--- src/rtl/piezo_seq_pkg.sv ---
// Shared types and helpers for the piezo melody sequencer.
package piezo_seq_pkg;

  localparam int NUM_TONES = 13;
  localparam logic [3:0] REST_CODE = 4'd13;

  typedef logic [3:0] tone_code_t;

  typedef enum logic [1:0] {
    IDLE  = 2'd0,
    FETCH = 2'd1,
    PLAY  = 2'd2,
    GAP   = 2'd3
  } seq_state_t;

  // Codes at or above REST_CODE are rests and map to an all-zero bus.
  function automatic logic [NUM_TONES-1:0] tone_onehot(input tone_code_t code);
    logic [NUM_TONES-1:0] v;
    v = '0;
    if (code < REST_CODE) v = {{(NUM_TONES-1){1'b0}}, 1'b1} << code;
    return v;
  endfunction

endpackage

--- src/rtl/piezo_seq_tick.sv ---
// Divide-by-DIV unit counter with synchronous clear; pulses o_unit_tick on the
// last cycle of each DIV-cycle window while enabled.
module piezo_seq_tick #(
  parameter int DIV = 4
) (
  input  logic clk,
  input  logic rst,
  input  logic i_clr,
  input  logic i_en,
  output logic o_unit_tick
);

  localparam int CW = (DIV > 1) ? $clog2(DIV) : 1;
  localparam logic [CW-1:0] LAST = CW'(DIV - 1);

  logic [CW-1:0] r_cnt;

  always_ff @(posedge clk) begin
    if (!rst || i_clr) begin
      r_cnt <= '0;
    end else if (i_en) begin
      r_cnt <= (r_cnt == LAST) ? '0 : r_cnt + 1'b1;
    end
  end

  assign o_unit_tick = i_en && !i_clr && (r_cnt == LAST);

endmodule

--- src/rtl/piezo_melody_seq.sv ---
// Melody sequencer: steps a note table and drives a one-hot piezo tone bus.
// Define PIEZO_SEQ_GAP_EN to insert GAP_CYCLES of silence after every note.
module piezo_melody_seq
  import piezo_seq_pkg::*;
#(
  parameter int DEPTH      = 32,
  parameter int AW         = $clog2(DEPTH),
  parameter int DW         = 4,
  parameter int TICK_DIV   = 250000,
  parameter int GAP_CYCLES = 5000
) (
  input  logic                 clk,
  input  logic                 rst,
  input  logic                 wr_en,
  input  logic [AW-1:0]        wr_addr,
  input  logic [3:0]           wr_note,
  input  logic [DW-1:0]        wr_dur,
  input  logic [AW:0]          num_notes,
  input  logic                 start,
  input  logic                 stop,
  input  logic                 loop,
  output logic [NUM_TONES-1:0] playSound,
  output logic                 busy,
  output logic [AW-1:0]        note_idx,
  output logic                 done
);

`ifdef PIEZO_SEQ_GAP_EN
  localparam bit GAP_EN = 1'b1;
`else
  localparam bit GAP_EN = 1'b0;
`endif

  localparam int WW = 4 + DW;
  localparam logic [AW:0] DEPTH_L = (AW+1)'(DEPTH);

  logic [WW-1:0] r_mem [DEPTH];
  logic [WW-1:0] r_rd_word;

  seq_state_t    r_state, w_state_nxt;
  logic [AW-1:0] r_idx, w_idx_nxt;
  logic [AW:0]   r_len, w_len_nxt;
  logic [DW-1:0] r_units, w_units_nxt;
  logic          r_done, w_done_nxt;

  logic          w_unit_tick, w_gap_tick, w_decide, w_last;
  tone_code_t    w_note;
  logic [DW-1:0] w_dur, w_dur_eff;

  assign busy     = (r_state != IDLE);
  assign note_idx = r_idx;
  assign done     = r_done;

  // Writes land before the FETCH read, so a write issued with start is seen.
  always_ff @(posedge clk) begin
    if (wr_en && !busy) r_mem[wr_addr] <= {wr_note, wr_dur};
  end

  always_ff @(posedge clk) begin
    if (!rst) begin
      r_rd_word <= '0;
    end else if (r_state == FETCH) begin
      r_rd_word <= r_mem[r_idx];
    end
  end

  assign w_note    = r_rd_word[WW-1:DW];
  assign w_dur     = r_rd_word[DW-1:0];
  assign w_dur_eff = (w_dur == '0) ? DW'(1) : w_dur;
  assign w_last    = ({1'b0, r_idx} == (r_len - 1'b1));

  piezo_seq_tick #(.DIV(TICK_DIV)) u_unit_tick (
    .clk         (clk),
    .rst         (rst),
    .i_clr       (r_state != PLAY),
    .i_en        (r_state == PLAY),
    .o_unit_tick (w_unit_tick)
  );

  piezo_seq_tick #(.DIV(GAP_CYCLES)) u_gap_tick (
    .clk         (clk),
    .rst         (rst),
    .i_clr       (r_state != GAP),
    .i_en        (GAP_EN && (r_state == GAP)),
    .o_unit_tick (w_gap_tick)
  );

  always_comb begin
    w_state_nxt = r_state;
    w_idx_nxt   = r_idx;
    w_len_nxt   = r_len;
    w_units_nxt = r_units;
    w_done_nxt  = 1'b0;
    w_decide    = 1'b0;
    case (r_state)
      IDLE: begin
        if (start && (num_notes != '0)) begin
          w_len_nxt   = (num_notes > DEPTH_L) ? DEPTH_L : num_notes;
          w_idx_nxt   = '0;
          w_state_nxt = FETCH;
        end
      end
      FETCH: begin
        w_units_nxt = '0;
        w_state_nxt = PLAY;
      end
      PLAY: begin
        if (w_unit_tick) begin
          if (r_units == (w_dur_eff - 1'b1)) begin
            if (GAP_EN) w_state_nxt = GAP;
            else        w_decide    = 1'b1;
          end else begin
            w_units_nxt = r_units + 1'b1;
          end
        end
      end
      GAP: begin
        if (w_gap_tick) w_decide = 1'b1;
      end
      default: w_state_nxt = IDLE;
    endcase

    // End-of-note decision; loop is sampled on this cycle only.
    if (w_decide) begin
      if (!w_last) begin
        w_idx_nxt   = r_idx + 1'b1;
        w_state_nxt = FETCH;
      end else if (loop) begin
        w_idx_nxt   = '0;
        w_state_nxt = FETCH;
      end else begin
        w_done_nxt  = 1'b1;
        w_state_nxt = IDLE;
      end
    end

    if (stop) begin
      w_state_nxt = IDLE;
      w_idx_nxt   = '0;
      w_done_nxt  = 1'b0;
    end
  end

  always_ff @(posedge clk) begin
    if (!rst) begin
      r_state <= IDLE;
      r_idx   <= '0;
      r_len   <= '0;
      r_units <= '0;
      r_done  <= 1'b0;
    end else begin
      r_state <= w_state_nxt;
      r_idx   <= w_idx_nxt;
      r_len   <= w_len_nxt;
      r_units <= w_units_nxt;
      r_done  <= w_done_nxt;
    end
  end

  assign playSound = (r_state == PLAY) ? tone_onehot(w_note) : '0;

endmodule

--- config.mk ---
export PLATFORM = asap7
export DESIGN_NAME = piezo_melody_seq
export DESIGN_NICKNAME = d
export VERILOG_FILES = /design/src/rtl/piezo_seq_pkg.sv /design/src/rtl/piezo_seq_tick.sv /design/src/rtl/piezo_melody_seq.sv
export SDC_FILE = /design/constraint.sdc
export NUM_CORES = 1
export LEC_CHECK = 0
export BUFFER_PORTS_ARGS = -buffer_cell BUFx2_ASAP7_75t_R
export CAP_MARGIN = 30
export CORE_ASPECT_RATIO = 1.25
export CORE_MARGIN = 3
export CORE_UTILIZATION = 35
export CORNER = BC
export CTS_BUF_LIST = BUFx4_ASAP7_75t_R BUFx8_ASAP7_75t_R
export DETAILED_ROUTE_END_ITERATION = 6
export PLACE_DENSITY = 0.62
export RECOVER_POWER = 100
export SLEW_MARGIN = 20
export SYNTH_ARGS = -nofsm -noshare
export SYNTH_HDL_FRONTEND = slang
export SYNTH_SLANG_ARGS = --single-unit
--- constraint.sdc ---
# times in ps, capacitances in fF
create_clock -name clk -period 620 [get_ports clk]
set_input_delay 124 -clock clk [delete_from_list [all_inputs] [get_ports clk]]
set_output_delay 124 -clock clk [all_outputs]
set_load 1 [all_outputs]
# After elaboration in Yosys (flattened, before gate mapping)
# Memory sizes are Yosys's and may differ from the RTL's. A register that Yosys moved wholly into a read port is not among the register bits.
# Index checks and enable logic that the tools add are counted.
# Widths: inputs -> output; s select.
totals:
  ramBits: 256
  in_bits: 25
  out_inout_bits: 20
  ff_bits: 36
  elab_cells: 71
  latchBits: 0
  memories: 1
  rom_bits: 0
op_classes:
  bitwise: 3
  div_mod_pow: 0
  n_mux: 24
  add_sub_neg: 5
  order_cmp: 2
  eq_ne: 9
  n_shift: 1
  reduce_logical: 20
  n_mul: 0
memory_table:
  columns: ["memory", "depth", "width", "read_ports", "rd_ports_with_merged_regs", "wr", "line", "rtl"]
  rows:
  - ["r_mem", 32, 8, 1, 1, 1, "piezo_melody_seq.sv:37", "logic [WW-1:0] r_mem [DEPTH];"]
op_table:
  columns: ["operator", "n"]
  rows:
  - ["$mux 13", 2]
  - ["$mux 5", 5]
  - ["$add 18x1->18 const B", 1]
  - ["$eq 18x18->1 const B", 1]
  - ["$mux 18", 1]
  - ["$shl 1x4->13 const A", 1]
  - ["$mux 4", 3]
  - ["$mux 1", 8]
  - ["$pmux 4 s2", 1]
  - ["$eq 5x6->1", 1]
  - ["$gt 6x6->1 const B", 1]
  - ["$mux 6", 1]
  - ["$ne 2x2->1 const B", 3]
  - ["$reduce_bool 6->1", 1]
  - ["$sub 6x1->6 const B", 1]
  - ["$add 5x1->5 const B", 1]
  - ["$add 4x1->4 const B", 1]
  - ["$eq 4x4->1", 1]
  - ["$logic_and 1x1->1", 4]
  - ["$logic_not 1->1", 4]
  - ["$logic_not 4->1", 1]
  - ["$lt 4x4->1 const B", 1]
  - ["$mux 2", 2]
  - ["$pmux 2 s2", 1]
  - ["13 further kinds", 17]

# Logic depth before layout (Yosys ltp)
# Gate-level depths: netlist of run 1.
logic_depth:
  word_depth: 9
  depth_mapped: 10
  ltp_nobuf: 7

# Hierarchy
# From an unflattened synthesis of run 1, not the netlist that was laid out.
hier_totals:
  cells_unflattened: 1814
  hier_area_um2: 229.081
by_module_without_submodules:
  columns: ["mod", "cells_per_inst", "seq_area_each_um2", "area_per_inst_um2", "n_inst"]
  rows:
  - ["piezo_melody_seq", 1620, 82.231, 204.164, 1]
  - ["piezo_seq_tick (u_unit_tick)", 127, 5.249, 15.863, 1]
  - ["piezo_seq_tick (u_gap_tick)", 67, 3.791, 9.054, 1]

# Worst setup path before layout of run 1
# Ideal clock, no wire load.
synth_timing:
  kind: "input port to flip-flop"
  startpoint: "input port wr_addr[1]"
  endpoint: "memory r_mem[2][5] (netlist name)"
  required_ps: 604.9
  setup_ps: 15.1
  arrival_ps: 259.8
  path_slack_ps: 345.2
  path_buffers: 2
  cell_stages: 7
  path_cell_list: "INVx1 > OR4x1 > OR2x2 > BUFx2 > BUFx2 > NAND2x1 > OA21x2"
synth_rtl:
  columns: ["element", "line", "rtl"]
  rows:
  - ["start: declaration", "piezo_melody_seq.sv:15", "input logic [AW-1:0] wr_addr,"]
  - ["end: declaration", "piezo_melody_seq.sv:37", null]
# No word-level cell before the write port.

# Final worst setup path of run 1
layout_timing:
  startpoint: "register r_idx[0] (netlist: note_idx[0])"
  endpoint: "output port note_idx[0]"
layout_rtl:
  columns: ["element", "line", "rtl"]
  rows:
  - ["start: declaration", "piezo_melody_seq.sv:41", "logic [AW-1:0] r_idx, w_idx_nxt;"]
  - ["start signal: assignment", "piezo_melody_seq.sv:153", "r_idx <= w_idx_nxt;"]
  - ["end: declaration", "piezo_melody_seq.sv:24", "output logic [AW-1:0] note_idx,"]
# No word-level cell between the ends.

==> run summary, run 1 <==
======================================================================================
Status                                                                    finished, final reports clean
Reported leakage power                                                          141 nW
Critical-path cell with the highest stage delay                           DFFHQNx1_ASAP7_75t_R
Post-CTS Hold Fix Bufs                                                               0
Number of max-slew violations in the final report                                    0
M4 wire length                                                                  350 um
Data arrival time of the worst path                                             357 ps
Post-Synthesis Net Count                                                          1720
P per Cell Area                                                            9970 mW/mm2
Unrepaired setup endpoints after global routing                                  false
Setup violation total in the final timing report                                     0
Net switching share of the total power                                           25.2%
Die width                                                                      28.0 um
Critical path type                                                        register to output port
Critical-path cell list                                                   INVx1, BUFx16f, BUFx2
Vias after detailed routing                                                      14400
Xor/xnor cell area share of the yosys netlist                                    1.37%
Global routing usage summed across all routing layers                            5.84%
Hold WC Path Type                                                         register to register
Post-Route Hold Slack                                                          44.5 ps
Count of distinct cell types in the synthesized netlist                             31
Post-Synthesis Cells                                                              1695
Placed cell count                                                                 1815
Count of fill cells added during filler insertion                                 2765
Mean number of vias per cell                                                      7.63
Setup TNS Final                                                                   0 ps
Netlist area before placement                                                  212 um2
Buffers from clock root to sink, at most                                             3
Final Skew                                                                     5.22 ps
Wire length of the first global-routing pass                                   7140 um
# resized after CTS                                                                  0
Largest fanout on the critical path                                                 50
Fraction of final layout cells with drive strength greater than 1                26.3%
Overall power of the completed layout                                          2.23 mW
Category of the worst setup path launch point                                 register
M3 wirelength from detailed routing                                            2360 um
Floorplan die area                                                             940 um2
Crit path required time                                                         496 ps
Commonest non-fill, non-tap cell in the layout                            DFFHQNx1_ASAP7_75t_R
Compound-cell area share of the yosys netlist                                    25.6%
Setup slack after layout                                                        139 ps
Count of yosys warnings during synthesis                                             1
Clock latency reported for the late side of the worst-skew pair                  64 ps
Weighted congestion reported at the end of routability-driven placement          0.543
Worst slew margin relative to its limit                                          7.27%
Post-CTS setup buffer count                                                          0
Maximum single-stage delay on the critical path                                 137 ps
Fraction of power consumed by sequential logic                                   49.7%
CTS Root Cell                                                             BUFx8_ASAP7_75t_R
Clock tree from TritonCTS                                                        built
Number of design rule violations left after detail routing                           0
Cts bufs inserted                                                                   35
Sort of element at the end of the critical path                            output port
Remaining antenna violation count                                                    0
Vias in the first global route                                                   12800
Core ar.                                                                       599 um2
Clock transition at the registers of the reported paths                          11 ps
Count of buffers inserted at the top-level ports                                    44
Count of state elements after synthesis                                            300
Standard-cell row count                                                            101
# Max-Cap Violations                                                                 0
Placement-stage worst setup slack                                               222 ps
Net count, final                                                                  1680
Average wire per cell in the routed design                                     2.51 um
Sinks on the clock net                                                             300
FMAX                                                                          2080 MHz
Commonest cells after routing, fill and taps aside                        DFFHQNx1_ASAP7_75t_R, AO21x1_ASAP7_75t_R, NOR2x1_ASAP7_75t_R
Bufs and invs on worst path                                                          3
Count of placed standard cells in the final layout, fillers left out              1881
Half-perimeter wire length after detailed placement                            2970 um
Number of diodes                                                                     0
Clock network fraction of design power                                           28.5%
Maximum resistive drop on vdd                                                  3290 uV
Pre-Repair DR Iteration Count                                                        4
Simple-gate share of the synthesized area                                        25.3%
Final Routed Wirelength                                                        4720 um
Final Cycle Share                                                                77.5%
Number of top-level pins                                                            45
Top Family by Delay on Critical Path                                        flip-flops
Total net switching power                                                       562 uW
Measured slew at the worst slew-check pin                                       297 ps
Synth-to-Final Area Change                                                       5.09%
Leftover overflow at the end of global routing                                       0
Initial drt markers                                                                289
Vertical die dimension                                                         33.5 um
Final Hold Viols                                                                     0
Sequential share of the synthesized area                                         41.2%
Share of total power in combinational logic                                      21.8%
Internal power summed over all cells                                           1.66 mW
Time the worst path needs with I/O delays and setup                             481 ps
Starting utilization of the core area                                            35.4%
Area share of fa/ha/maj cells after synthesis                                       0%
CTS H-tree depth                                                                     2
Pin count of the biggest net entering global routing                               130
Post-Synthesis Mean Instance Area                                            0.125 um2
Wire length the detailed router placed on M2                                   1860 um
Dominant combinational cell family by area after synthesis                compound AO/OA/AOI/OAI gates
======================================================================================
[worst register-to-register path, stage delays in order, from the launching register on]
cell and delay, ps:
DFFHQNx1_ASAP7_75t_R 137, BUFx2_ASAP7_75t_R 78, BUFx16f_ASAP7_75t_R 54, NAND2x1_ASAP7_75t_R 44, OA211x2_ASAP7_75t_R 31, OR3x1_ASAP7_75t_R 22, OA21x2_ASAP7_75t_R 13, OA211x2_ASAP7_75t_R 22
OR3x1_ASAP7_75t_R 21, OA211x2_ASAP7_75t_R 26
[final cells by class]
type                       count  area [um2]  share of cell area [%]
clock inverter                 7       0.496                   0.222
inverter                     101        4.48                    2.01
multi-input combinational   1164         111                    49.7
clock buffer                  54        8.79                    3.94
timing repair buffer          53        5.15                    2.31
sequential                   300        87.5                    39.2
tap                          202        5.89                    2.64
[layer usage]
layer / vias up / track usage [%] / share of wire, %
M7: - / 0 / 0
M6: 0 / 0 / 0
M5: 2 / 1.50 / 3.1
M4: 87 / 1.28 / 7.4
M3: 591 / 12.4 / 50
M2: 8032 / 13.0 / 39
M1: 5649 / - / -
[state kept, by name, indices dropped and copies added (netlist names)]
name               flops
r_rd_word              8
r_units                4
note_idx               5
done                   1
r_len                  6
u_unit_tick.r_cnt     18
r_mem                256
r_state                2
[through the flow]
step / area (um2) / utilization [%]
2_1_floorplan: 212 / -
3_3_place_gp: 213 / 35.5
3_5_place_dp: 213 / 35.5
4_1_cts: 222 / 37.0
5_1_grt: 223 / 37.2
6_report: 223 / 37.2
[cells in the mapped netlist]
cell / n / area share, %
AOI21x1_ASAP7_75t_R: 3 / 0.16
OR4x1_ASAP7_75t_R: 5 / 0.24
NAND2x1_ASAP7_75t_R: 158 / 6.5
OR2x2_ASAP7_75t_R: 8 / 0.33
OA211x2_ASAP7_75t_R: 94 / 5.2
AND5x1_ASAP7_75t_R: 8 / 0.44
BUFx2_ASAP7_75t_R: 126 / 4.3
BUFx3_ASAP7_75t_R: 4 / 0.16
XNOR2x1_ASAP7_75t_R: 1 / 0.082
AND3x1_ASAP7_75t_R: 49 / 2.0
OR3x1_ASAP7_75t_R: 50 / 2.1
INVx1_ASAP7_75t_R: 100 / 2.1
OR4x2_ASAP7_75t_R: 3 / 0.16
OR5x1_ASAP7_75t_R: 4 / 0.22
AND4x1_ASAP7_75t_R: 17 / 0.82
OA31x2_ASAP7_75t_R: 1 / 0.10
AOI211x1_ASAP7_75t_R: 2 / 0.16
XOR2x2_ASAP7_75t_R: 9 / 0.68
INVx5_ASAP7_75t_R: 1 / 0.048
AO21x1_ASAP7_75t_R: 268 / 11
AO32x1_ASAP7_75t_R: 11 / 0.60
AND2x4_ASAP7_75t_R: 1 / 0.069
NOR3x1_ASAP7_75t_R: 2 / 0.15
OAI21x1_ASAP7_75t_R: 53 / 2.9
AO221x1_ASAP7_75t_R: 2 / 0.14
DFFHQNx1_ASAP7_75t_R: 300 / 41
AOI221x1_ASAP7_75t_R: 1 / 0.096
AND2x2_ASAP7_75t_R: 93 / 3.8
XNOR2x2_ASAP7_75t_R: 8 / 0.60
OA21x2_ASAP7_75t_R: 108 / 5.2
NOR2x1_ASAP7_75t_R: 205 / 8.4
[power groups by stage]
| stage | sequential, mW | clock, mW | combinational, mW |
|---|---|---|---|
| 2_1_floorplan | 1.12 | 0 | 0.455 |
| 3_3_place_gp | 1.13 | 0 | 0.479 |
| 3_5_place_dp | 1.13 | 0 | 0.482 |
| 4_1_cts | 1.11 | 0.640 | 0.485 |
| 5_1_grt | 1.12 | 0.664 | 0.509 |
| 6_report | 1.11 | 0.634 | 0.486 |
[cells by family after synthesis]
logic type	count (synthesis)
AOI/OAI and AO/OA	543
xor gates and xnor gates	18
buffers and inverters	231
DFF	300
and+or+nand+nor	603
[worst paths after layout]
path	endpoint	startpoint	slack, ps	cells after the start
hold / removal	r_mem[30][0]$_DFFE_PP_	r_mem[30][0]$_DFFE_PP_	45	2
hold reg to reg	r_mem[30][0]$_DFFE_PP_	r_mem[30][0]$_DFFE_PP_	45	2
setup reg to reg	r_rd_word[7]$_SDFFE_PN0P_	note_idx[0]$_SDFF_PP0_	169	9
setup / recovery	note_idx[0]	note_idx[0]$_SDFF_PP0_	139	3
Note: power is estimated with default switching activity, not from simulation.
==> run 2: changes to the inputs <==
Settings changed: ABC_AREA set to 1, PLACE_DENSITY 0.62 to 0.64.
Clock period 620 ps to 420 ps, I/O delays scaled along.
==> run summary, run 2 <==
======================================================================================
Clock tree from TritonCTS                                                        built
Buffers from clock root to sink, at most                                             3
Post-CTS Hold Fix Bufs                                                               0
M3 wirelength from detailed routing                                            2480 um
CTS Root Cell                                                             BUFx8_ASAP7_75t_R
Sinks on the clock net                                                             300
Unrepaired setup endpoints after global routing                                  false
M3 track demand over resource                                                    12.1%
Top cell type by total area after synthesis                               DFFHQNx1_ASAP7_75t_R
Critical path type                                                        register to output port
Die width                                                                      29.1 um
Final Cycle Share                                                                89.8%
CTS H-tree depth                                                                     2
Post-CTS setup buffer count                                                          0
Commonest non-fill, non-tap cell in the layout                            DFFHQNx1_ASAP7_75t_R
M4 wire length                                                                  391 um
Pre-Repair DR Iteration Count                                                        4
Flip-flop count of the largest register, all copies and words added                256
Post-Synthesis Net Count                                                          1870
Number of diodes                                                                     0
FF+latch area                                                                 87.5 um2
Pin count of the biggest net entering global routing                                74
Fraction of power consumed by sequential logic                                   50.5%
Worst slew margin relative to its limit                                          38.4%
Biggest registers after layout                                            r_mem x256, u_unit_tick.r_cnt x18, r_rd_word x8
Internal power summed over all cells                                           2.15 mW
Setup TNS Final                                                                   0 ps
Commonest cells after routing, fill and taps aside                        DFFHQNx1_ASAP7_75t_R, AO21x1_ASAP7_75t_R, INVx1_ASAP7_75t_R
Weighted congestion reported at the end of routability-driven placement          0.580
Top-area cell type share of the netlist area                                     37.5%
Largest fanout on the critical path                                                 73
Setup violation total in the final timing report                                     0
Global routing usage summed across all routing layers                            5.89%
Initial drt markers                                                                236
# Max-Cap Violations                                                                 0
Status                                                                    finished, final reports clean
Measured slew at the worst slew-check pin                                       197 ps
Number of top-level pins                                                            45
Core ar.                                                                       660 um2
Count of yosys warnings during synthesis                                             1
# resized after CTS                                                                  0
Net switching share of the total power                                           25.6%
Count leader, synth                                                       DFFHQNx1_ASAP7_75t_R
Top post-synthesis cells by area                                          DFFHQNx1_ASAP7_75t_R, AO21x1_ASAP7_75t_R, NOR2x1_ASAP7_75t_R
Final Routed Wirelength                                                        5060 um
Wire length the detailed router placed on M2                                   2050 um
Clock transition at the registers of the reported paths                          13 ps
Leftover overflow at the end of global routing                                       0
M2 global-route usage                                                            13.7%
Final Hold Viols                                                                     0
Area of the multi-input gates                                                  117 um2
Fraction of final layout cells with drive strength greater than 1                19.7%
FMAX                                                                          2650 MHz
Final Skew                                                                     3.60 ps
Mean number of vias per cell                                                      7.30
Top flip-flop cell by instance count after synthesis                      DFFHQNx1_ASAP7_75t_R
Global Route M4 Usage                                                            1.39%
Crit path required time                                                         336 ps
Count of state elements after synthesis                                            300
Layer with the highest usage                                                        M2
Remaining antenna violation count                                                    0
Reported leakage power                                                          141 nW
Net count, final                                                                  1847
Maximum resistive drop on vdd                                                  3180 uV
Commonest cells in the netlist                                            DFFHQNx1_ASAP7_75t_R, AO21x1_ASAP7_75t_R, INVx1_ASAP7_75t_R
Count of distinct cell types in the synthesized netlist                             39
Floorplan die area                                                         0.00101 mm2
Count of fill cells added during filler insertion                                 3164
Hold WC Path Type                                                         input pin to register
Half-perimeter wire length after detailed placement                            3510 um
Sequential share of the synthesized area                                         37.5%
Number of design rule violations left after detail routing                           0
Reg with most FFs                                                                r_mem
Cts bufs inserted                                                                   36
Vias after detailed routing                                                      15000
Clock latency reported for the late side of the worst-skew pair                  64 ps
Time the worst path needs with I/O delays and setup                             377 ps
Synth-to-Final Area Change                                                      0.606%
Post-Synthesis Cells                                                              1845
Sort of element at the end of the critical path                            output port
Netlist area before placement                                                  233 um2
Number of max-slew violations in the final report                                    0
Total net switching power                                                       741 uW
Average wire per cell in the routed design                                     2.47 um
Clock network fraction of design power                                           30.6%
Placement-stage worst setup slack                                               142 ps
Share of total power in combinational logic                                      18.8%
Setup slack after layout                                                       42.6 ps
Vertical die dimension                                                         34.9 um
Proportion of synthesized flip-flops having asynchronous set or reset               0%
Starting utilization of the core area                                            35.3%
Category of the worst setup path launch point                                 register
Count of buffers inserted at the top-level ports                                    44
Standard-cell row count                                                            106
Post-Synthesis Mean Instance Area                                            0.126 um2
Wire length of the first global-routing pass                                   7660 um
P per Cell Area                                                           12300 mW/mm2
Vias in the first global route                                                   13600
Data arrival time of the worst path                                             293 ps
======================================================================================
run 2: logic make-up after synthesis:
group	after synthesis	synth area share (%)
xor gates and xnor gates	12	0.831
buffers and inverters	376	11.6
and+or+nand+nor	542	22.6
AOI/OAI and AO/OA	615	27.4
DFF	300	37.5
run 2: power by group through the flow:
| stage | registers, mW | clock network [mW] | logic (mW) |
|---|---|---|---|
| after floorplan | 1.48 | 0 | 0.508 |
| after global placement | 1.49 | 0 | 0.543 |
| after detailed placement | 1.49 | 0 | 0.546 |
| after CTS | 1.46 | 0.890 | 0.550 |
| after global routing | 1.47 | 0.924 | 0.571 |
| final | 1.46 | 0.885 | 0.544 |
run 2: cell type report:
type | instances | share of cell area (%)
Inverter | 255 | 4.80
Tap cell | 212 | 2.63
Timing Repair Buffer | 60 | 1.99
Sequential cell | 300 | 37.3
Clock buffer | 51 | 3.46
Multi-Input combinational cell | 1169 | 49.7
Clock inverter | 4 | 0.118
run 2: path summary, 6_finish.rpt:
| check | depth (start not counted) | slack (ps) | endpoint | start |
|---|---|---|---|---|
| max reg2reg | 9 | 62 | r_rd_word[1]$_SDFFE_PN0P_ | note_idx[0]$_SDFF_PP0_ |
| max | 4 | 43 | note_idx[0] | note_idx[0]$_SDFF_PP0_ |
| min | 3 | 39 | r_state[0]$_SDFFE_PP0P_ | loop |
| min reg2reg | 2 | 45 | r_mem[7][7]$_DFFE_PP_ | r_mem[7][7]$_DFFE_PP_ |
run 2: through the flow:
stage | instances | total power [mW] | instance area [um2] | hold WS (ps) | utilization, %
after floorplan | 1845 | 1.99 | 233 | 42.9 | -
after global placement | 1996 | 2.04 | 229 | 44.0 | 34.6
after detailed placement | 1996 | 2.04 | 229 | 44.0 | 34.6
after CTS | 2051 | 2.90 | 237 | 34.7 | 35.9
after global routing | 2051 | 2.96 | 235 | 35.9 | 35.6
final | 2051 | 2.89 | 235 | 39.1 | 35.6
run 2: worst max-delay path: stages (launching register included):
cell and delay (ps):
DFFHQNx2_ASAP7_75t_R 48, BUFx2_ASAP7_75t_R 45, INVx1_ASAP7_75t_R 24, BUFx6f_ASAP7_75t_R 28, BUFx2_ASAP7_75t_R 38
run 2: layer usage:
| metal | up-vias | share of wire, % |
|---|---|---|
| M7 | - | 0 |
| M6 | 0 | 0 |
| M5 | 0 | 2.7 |
| M4 | 88 | 7.7 |
| M3 | 687 | 49 |
| M2 | 8259 | 41 |
| M1 | 5929 | - |
